--- src/rtl/wakeup_select.sv ---
// wakeup_select: reservation-station entry tracking with source wakeup and
// lowest-index select. Free-slot and select outputs are derived from the
// registered state only, so a slot freed by issue is visible one cycle later.
module wakeup_select #(
  parameter int unsigned RS_ENTRIES = 8,
  parameter int unsigned NUM_FUS    = 4,
  parameter int unsigned NUM_COLS   = 4,
  localparam int unsigned RS_IDX_WIDTH = $clog2(RS_ENTRIES),
  localparam int unsigned LOC_WIDTH    = $clog2(NUM_FUS) + $clog2(NUM_COLS),
  localparam int unsigned NUM_LOCS     = NUM_FUS * NUM_COLS
) (
  input  logic                    clk,
  input  logic                    rst,
  input  logic                    flush,
  input  logic                    dispatch_valid,
  input  logic                    latency,
  input  logic                    src1_dp_en,
  input  logic                    src2_dp_en,
  input  logic [LOC_WIDTH-1:0]    src1_dp_loc,
  input  logic [LOC_WIDTH-1:0]    src2_dp_loc,
  input  logic [NUM_LOCS-1:0]     wb_valid,
  output logic                    entry_free,
  output logic [RS_IDX_WIDTH-1:0] entry_index,
  output logic                    issue_valid,
  output logic [RS_IDX_WIDTH-1:0] issue_index,
  output logic                    issue_latency,
  input  logic                    issue_ready
);

  logic [RS_ENTRIES-1:0] valid_q, valid_d;
  logic [RS_ENTRIES-1:0] lat_q, lat_d;
  logic [RS_ENTRIES-1:0] p1_q, p1_d;
  logic [RS_ENTRIES-1:0] p2_q, p2_d;
  logic [LOC_WIDTH-1:0]  loc1_q [RS_ENTRIES];
  logic [LOC_WIDTH-1:0]  loc1_d [RS_ENTRIES];
  logic [LOC_WIDTH-1:0]  loc2_q [RS_ENTRIES];
  logic [LOC_WIDTH-1:0]  loc2_d [RS_ENTRIES];
  logic [RS_ENTRIES-1:0] ready;

  assign ready = valid_q & ~p1_q & ~p2_q;

  // Lowest-numbered unoccupied slot; descending scan so the lowest hit wins.
  always_comb begin
    entry_free  = 1'b0;
    entry_index = '0;
    for (int i = RS_ENTRIES - 1; i >= 0; i--) begin
      if (!valid_q[i]) begin
        entry_free  = 1'b1;
        entry_index = RS_IDX_WIDTH'(i);
      end
    end
  end

  // Lowest-numbered ready entry is offered for issue.
  always_comb begin
    issue_valid   = 1'b0;
    issue_index   = '0;
    issue_latency = 1'b0;
    for (int i = RS_ENTRIES - 1; i >= 0; i--) begin
      if (ready[i]) begin
        issue_valid   = 1'b1;
        issue_index   = RS_IDX_WIDTH'(i);
        issue_latency = lat_q[i];
      end
    end
  end

  // Next state: wakeup, then issue clear, then allocation; flush overrides all.
  always_comb begin
    valid_d = valid_q;
    lat_d   = lat_q;
    p1_d    = p1_q;
    p2_d    = p2_q;
    loc1_d  = loc1_q;
    loc2_d  = loc2_q;

    for (int i = 0; i < RS_ENTRIES; i++) begin
      if (valid_q[i]) begin
        if (p1_q[i] && wb_valid[loc1_q[i]]) p1_d[i] = 1'b0;
        if (p2_q[i] && wb_valid[loc2_q[i]]) p2_d[i] = 1'b0;
      end
    end

    if (issue_valid && issue_ready) valid_d[issue_index] = 1'b0;

    // The issuing slot is still valid, so entry_index never collides with it.
    if (dispatch_valid && entry_free) begin
      valid_d[entry_index] = 1'b1;
      lat_d[entry_index]   = latency;
      p1_d[entry_index]    = src1_dp_en && !wb_valid[src1_dp_loc];
      p2_d[entry_index]    = src2_dp_en && !wb_valid[src2_dp_loc];
      loc1_d[entry_index]  = src1_dp_loc;
      loc2_d[entry_index]  = src2_dp_loc;
    end

    if (flush) valid_d = '0;
  end

  // State registers; reset also zeroes the stored fields.
  always_ff @(posedge clk) begin
    if (rst) begin
      valid_q <= '0;
      lat_q   <= '0;
      p1_q    <= '0;
      p2_q    <= '0;
      for (int i = 0; i < RS_ENTRIES; i++) begin
        loc1_q[i] <= '0;
        loc2_q[i] <= '0;
      end
    end else begin
      valid_q <= valid_d;
      lat_q   <= lat_d;
      p1_q    <= p1_d;
      p2_q    <= p2_d;
      loc1_q  <= loc1_d;
      loc2_q  <= loc2_d;
    end
  end

  // Dispatch must not be presented while the station is full.
  assert property (@(posedge clk) disable iff (rst) !(dispatch_valid && !entry_free));

endmodule

--- config.mk ---
export PLATFORM = asap7
export DESIGN_NAME = wakeup_select
export DESIGN_NICKNAME = d
export VERILOG_FILES = /design/src/rtl/wakeup_select.sv
export SDC_FILE = /design/constraint.sdc
export NUM_CORES = 1
export LEC_CHECK = 0
export BUFFER_PORTS_ARGS = -buffer_cell BUFx2_ASAP7_75t_R
export CORE_MARGIN = 1
export CORE_UTILIZATION = 57
export CORNER = WC
export CTS_CLUSTER_SIZE = 24
export DETAILED_ROUTE_END_ITERATION = 6
export PLACE_DENSITY = 0.86
export SYNTH_ARGS = -nofsm -noshare
export SYNTH_HDL_FRONTEND = slang
export SYNTH_SLANG_ARGS = --single-unit
--- constraint.sdc ---
# times in ps, capacitances in fF
create_clock -name clk -period 400 [get_ports clk]
set_input_delay 40 -clock clk [delete_from_list [all_inputs] [get_ports clk]]
set_output_delay 40 -clock clk [all_outputs]
set_load 0.5 [all_outputs]
== Word level (Yosys, flattened, before mapping) ==
Cells that the tools add are included.
Storage, ports and cells
  register bits after elaboration: 96
  bits in latches: 0
  RAM bits: 0
  bits in read-only memories: 0
  output and inout bits: 9
  memories kept: 0
Cells by class
  add/subtract/negate cells: 0
  $mul: 0
  divide/modulo/power cells: 0
  magnitude comparators: 24
  eq/ne operators: 0
  shift-type cells: 0
  multiplexer cells: 123
  bitwise operators: 8
  reductions and logical operators: 26
Operators with widths (number)
  $lt A4 B5 Y1 const B: 18
  $mux W1: 76
  $bmux W1 S4: 18
  $bwmux W32: 2
  $mux W3: 16
  $mux W8: 4
  $and A8 B8 Y8: 3
  $bwmux W8: 3
  $not A8 Y8: 3
  $logic_and A1 B1 Y1: 23
  $demux W4 S3: 1
  $lt A3 B4 Y1 const B: 2
  $or A8 B8 Y8: 1
  $demux W1 S3: 2
  $ge A3 B1 Y1 const B: 2
  $ge A4 B4 Y1 const B: 1
  $lt A4 B1 Y1 const B: 1
  $mux W4: 1
  $not A3 Y4: 1
  $logic_not A1 Y1: 2
  $reduce_or A2 Y1: 1

== Depth between registers and ports, before layout ==
  word-level depth: 20
  depth in mapped cells: 11

== Worst setup path before layout ==
Ideal clock, no wire load.
  kind: register to register
  start: register valid_q[3]
  end: register loc2_q[14] (netlist name)
  library setup time: 27.6 ps
  arrival: 432.0 ps
  required time: 372.4 ps
  setup slack: -59.6 ps
  stages on the path, launching flop included: 9
  buffers on the path: 2
  clock period less this slack: 459.6 ps
  cells stage by stage: DFFHQNx1 BUFx6f OR4x1 OR3x1 INVx3 NAND2x1 INVx4 OA211x2 BUFx2
Between the ends
  word-level cells in the longest chain between the ends: 10
Ends and longest elaborated chain
  from (decl): RTL line 30  | logic [RS_ENTRIES-1:0] valid_q, valid_d;
  from (signal assigned): RTL line 111  | valid_q <= valid_d;
  $mux W3 (4 in a row): RTL line 47  | if (!valid_q[i]) begin
  $not A3 Y4 (implied by the code): RTL line 93  | loc2_d[entry_index] = src2_dp_loc;
  $ge A4 B4 Y1 (implied by the code) or $lt A4 B1 Y1 (tied branches): RTL line 93
  $logic_and A1 B1 Y1 (implied by the code): RTL line 93
  $mux W4 (implied by the code): RTL line 93
  $demux W4 S3: RTL line 93
  $bwmux W32: RTL line 93
  to (signal assigned): RTL line 116  | loc2_q <= loc2_d;
  to (decl): RTL line 36  | logic [LOC_WIDTH-1:0] loc2_q [RS_ENTRIES];
Several ways; a longest one is shown, not always the timed one.
A chain may end at the register's enable or synchronous reset.

== Final worst setup path ==
  start: register valid_q[7]
  end: output issue_latency
Between the ends
  word-level cells in the longest chain between the ends: 10
Ends and longest elaborated chain
  $and A8 B8 Y8 (2 in a row): RTL line 40  | assign ready = valid_q & ~p1_q & ~p2_q;
  $mux W1 (8 in a row): RTL line 60  | if (ready[i]) begin
  to (decl): RTL line 26  | output logic issue_latency,
No other way between the ends.

==> results.txt <==
----------------------------------------------------
[STA]
  Setup TNS ... -4190 ps
  Clock period minus worst slack ... 519.9 ps
  Worst slew margin relative to its limit ... 53.62%
  Final count of pins violating max slew ... 0
  Final setup violation count ... 63
  Worst setup skew after layout ... between 8 and 9 ps
  RSZ-0062 raised after global routing ... true
  Fraction of the cycle the final worst path needs ... 130.0%
  Number of hold violations in the final report ... 0
  Worst hold slack after final layout ... 1.202 ps
  Highest attainable clock frequency ... 1.923 GHz
  Least setup slack across all paths after layout ... -119.9 ps
  Measured slew at the worst slew-check pin ... 148.4 ps

[Synth]
  FFs w/ async S/R, synth ... 0%
  Number of storage elements in the synthesis netlist ... 96
  Largest cells by area after synthesis ... DFFHQNx1_ASAP7_75t_R 24%, OA211x2_ASAP7_75t_R 19%, NAND2x1_ASAP7_75t_R 14%
  Distinct cell type count of the synthesized netlist ... 37
  Area fraction of the dominant cell type after synthesis ... 24.08%
  Cell Area, Synth ... ~120 um^2
  Most numerous cell in the Yosys netlist ... OA211x2_ASAP7_75t_R
  Count of warnings emitted by yosys ... 1
  Post-Syn Instances ... 1,061
  Most used standard cells in the synthesized netlist ... 191 x OA211x2_ASAP7_75t_R, 181 x NAND2x1_ASAP7_75t_R, 140 x BUFx2_ASAP7_75t_R
  Mapped Nets ... 1,093
  Main synth FF type ... DFFHQNx1_ASAP7_75t_R
  Average instance area after synthesis ... 0.1095 um^2
  Cell type with the largest total area after synthesis ... DFFHQNx1_ASAP7_75t_R
  Sequential-to-total area share from yosys stat ... 24.08%

[Placement]
  Count of buffers inserted at the top-level ports ... 40
  Detail Placement HPWL ... 2197 um
  Cell area reported after detailed placement ... 120.6 um^2
  Cells after DPL ... 1,165
  Final weighted congestion in routability-driven placement ... 0.6570

[Cells and area]
  Cell Count, Final, Fillers Out ... approximately 1,200
  Post-synthesis to final-layout area growth ... 12.73%
  Final-layout fill cell count ... between 900 and 1,000
  Post-layout nets ... 1,162
  # diodes ... 0
  Share of post-route cells with drive strength above 1 ... about 50%
  Post-route standard cell area excluding fillers ... between 100 and 150 um^2

[Detailed routing]
  DR iter-0 viols ... 372
  M4 Wirelength ... 595 um
  Total vias in the final route ... 10,658
  Drt wl/cell ... 2.624 um
  Highest signal layer in the routed design ... M7
  Number of nets with antenna violations after detailed routing ... 0
  Routed length on M2 ... 934 um
  Total detailed-routing wirelength ... ~3300 um
  Drt first pass iters ... 4
  Detail Route M3 WL ... 1625 um
  DRC ... 0
  Via count normalized by instance count ... approximately 8.6

[Pwr]
  Overall power consumption ... 0.4994 mW
  Clock power frac ... 32.5%
  Reg power frac ... a little under half
  Power density over the cells ... ~3800 mW/mm^2
  Proportion of total power due to net switching ... 27.80%
  Peak supply drop ... 1.554 mV
  Internal Dissipation ... 0.3587 mW
  Leakage power summed over all cells ... 1899 nW
  Logic pwr share ... 21.8%
  Sw power ... 0.1388 mW

[GRT]
  Maximum number of pins on one net before global-route repair ... 60
  Grt ovf ... 0
  GR Util All Layers ... 13.91%
  Global-route wire length before repair ... between 4000 and 5000 um
  Number of global-route vias before repair ... 9,035

[Clock tree]
  Skew-Pair Late Insertion Delay ... 102 ps
  H-tree level count ... 3
  CTS tree ... built
  Clock slew at the register clock pins of the worst setup and hold paths ... between 40 and 50 ps
  Root buffer cell ... BUFx4_ASAP7_75t_R
  Clock Path Buffers ... 2
  CTS Buf Count ... 9
  Num Clock Sinks ... 96

[Hold path]
  Worst hold start ... flush
  Worst Hold Depth ... 3
  Path type of the worst min-delay path ... input port to register

[Floorplan]
  Starting density of the core ... 58.29%
  Core region area ... roughly 200 um^2
  Row count ... 52
  Die area ... between 200 and 300 um^2
  Width of the die ... 16.28 um
  IO Pins ... 41
  Die boundary height ... ~16 um

[Worst setup path]
  Required time reported for the critical path endpoint ... ~360 ps
  Maximum fanout along the worst path ... 3
  Sort of element at the start of the critical path ... register
  Series of cell instances along the critical path ... INVx2, BUFx3, OA211x2, AOI211x1, OA21x2, AND3x1, OAI22x1, BUFx3
  Most used cell along the critical path ... BUFx3_ASAP7_75t_R
  Crit. Startpoint ... valid_q[7]
  Kind of end point of the critical path ... primary output
  Max stage delay cell, worst path ... DFFHQNx1_ASAP7_75t_R
  WP data arrival ... 480 ps
  Launching point of the worst reg2reg path ... valid_q[7]
  Cell count of the worst reg-to-reg path ... 12
  CP Class ... register to primary output
  Critical path's largest stage delay ... 104 ps

[Outcome]
  Result of the run ... complete, but fails checks
  Failing checks ... setup timing

[Run]
  Maxcap violations ... 0

----------------------------------------------------
==> what timing repair did <==
item                                   CTS  global route
resized for setup                       44            48
pin swaps                               20            29
endpoints found under the hold margin    5             0
hold buffers                             4             0
setup endpoints to repair               61            77
setup buffers                           22            31
cloned                                   4             1
==> through the flow <==
stage	worst slack (ps)	util [%]
6_report	-119.9	65.71
5_1_grt	-128.8	65.71
4_1_cts	-110.5	63.75
3_5_place_dp	-22.18	60.50
3_3_place_gp	-21.27	60.50
2_1_floorplan	-40.55	-
==> power by group through the flow <==
stage | clock [mW] | sequential (mW) | combinational (mW)
2_1_floorplan | 0 | 0.238 | 0.0731
3_3_place_gp | 0 | 0.239 | 0.0964
3_5_place_dp | 0 | 0.239 | 0.0974
4_1_cts | 0.159 | 0.229 | 0.102
5_1_grt | 0.166 | 0.229 | 0.111
6_report | 0.162 | 0.229 | 0.109
==> final cells by class <==
type,count,area [um^2],area share [%]
timing repair buffer,235,22.88,17.46
sequential,96,27.99,21.36
inverter,101,4.826,3.683
clock buffer,14,2.085,1.591
clock inverter,2,0.1458,0.1113
tap,104,3.033,2.314
multi-input combinational,687,70.07,53.48
==> state kept, by name (all words and copies together), names as in the netlist <==
signal   cells
loc2_q      32
p2_q         8
valid_q      8
lat_q        8
loc1_q      32
p1_q         8
==> cells by family after synthesis <==
logic type / share of synthesized area, %
DFF: 24.08
AOI/OAI and AO/OA: 29.83
and+or+nand+nor: 29.54
buffers and inverters: 16.55
==> layer usage <==
layer  vias up  track usage, %
M5           4           2.858
M3        1223           29.06
M7           -               0
M6           2               0
M4         117           4.107
M1        3797               -
M2        5515           31.13
==> worst max-delay path, delay by kind of cell (launching register included) <==
kind	cells	cell delay (ps)
compound gates	4	148
flops	1	104
buf+inv	3	84
simple gates	1	41
==> worst paths after layout <==
kind	endpoint	slack (ps)
worst max-delay path	issue_latency	-120
worst min-delay path	valid_q[5]	1
worst max register to register	p2_q[7]	-90
worst min register to register	p2_q[7]	107
==> layout by cell type, fill, tap and decap left out, types with 3 or more instances in the layout <==
master / Yosys / final
BUFx12f_ASAP7_75t_R: 1 / 4
OA21x2_ASAP7_75t_R: 46 / 46
AO21x1_ASAP7_75t_R: 51 / 51
OR5x2_ASAP7_75t_R: 4 / 5
INVx2_ASAP7_75t_R: 1 / 6
NOR2x1_ASAP7_75t_R: 44 / 43
OR5x1_ASAP7_75t_R: 20 / 19
NAND2x1_ASAP7_75t_R: 181 / 177
AND4x1_ASAP7_75t_R: 8 / 8
AO32x1_ASAP7_75t_R: 10 / 10
BUFx4_ASAP7_75t_R: 0 / 9
OA211x2_ASAP7_75t_R: 191 / 191
BUFx2_ASAP7_75t_R: 140 / 129
NAND2x2_ASAP7_75t_R: 3 / 9
AND2x2_ASAP7_75t_R: 24 / 23
BUFx10_ASAP7_75t_R: 0 / 3
AOI21x1_ASAP7_75t_R: 3 / 3
INVx3_ASAP7_75t_R: 1 / 5
INVx1_ASAP7_75t_R: 96 / 88
OR4x1_ASAP7_75t_R: 17 / 17
BUFx3_ASAP7_75t_R: 23 / 41
DFFHQNx1_ASAP7_75t_R: 96 / 96
OR3x1_ASAP7_75t_R: 32 / 30
BUFx6f_ASAP7_75t_R: 14 / 59
AOI211x1_ASAP7_75t_R: 4 / 4
AND5x1_ASAP7_75t_R: 10 / 9
AND3x1_ASAP7_75t_R: 25 / 22
Power figures use the tool's default switching activity.
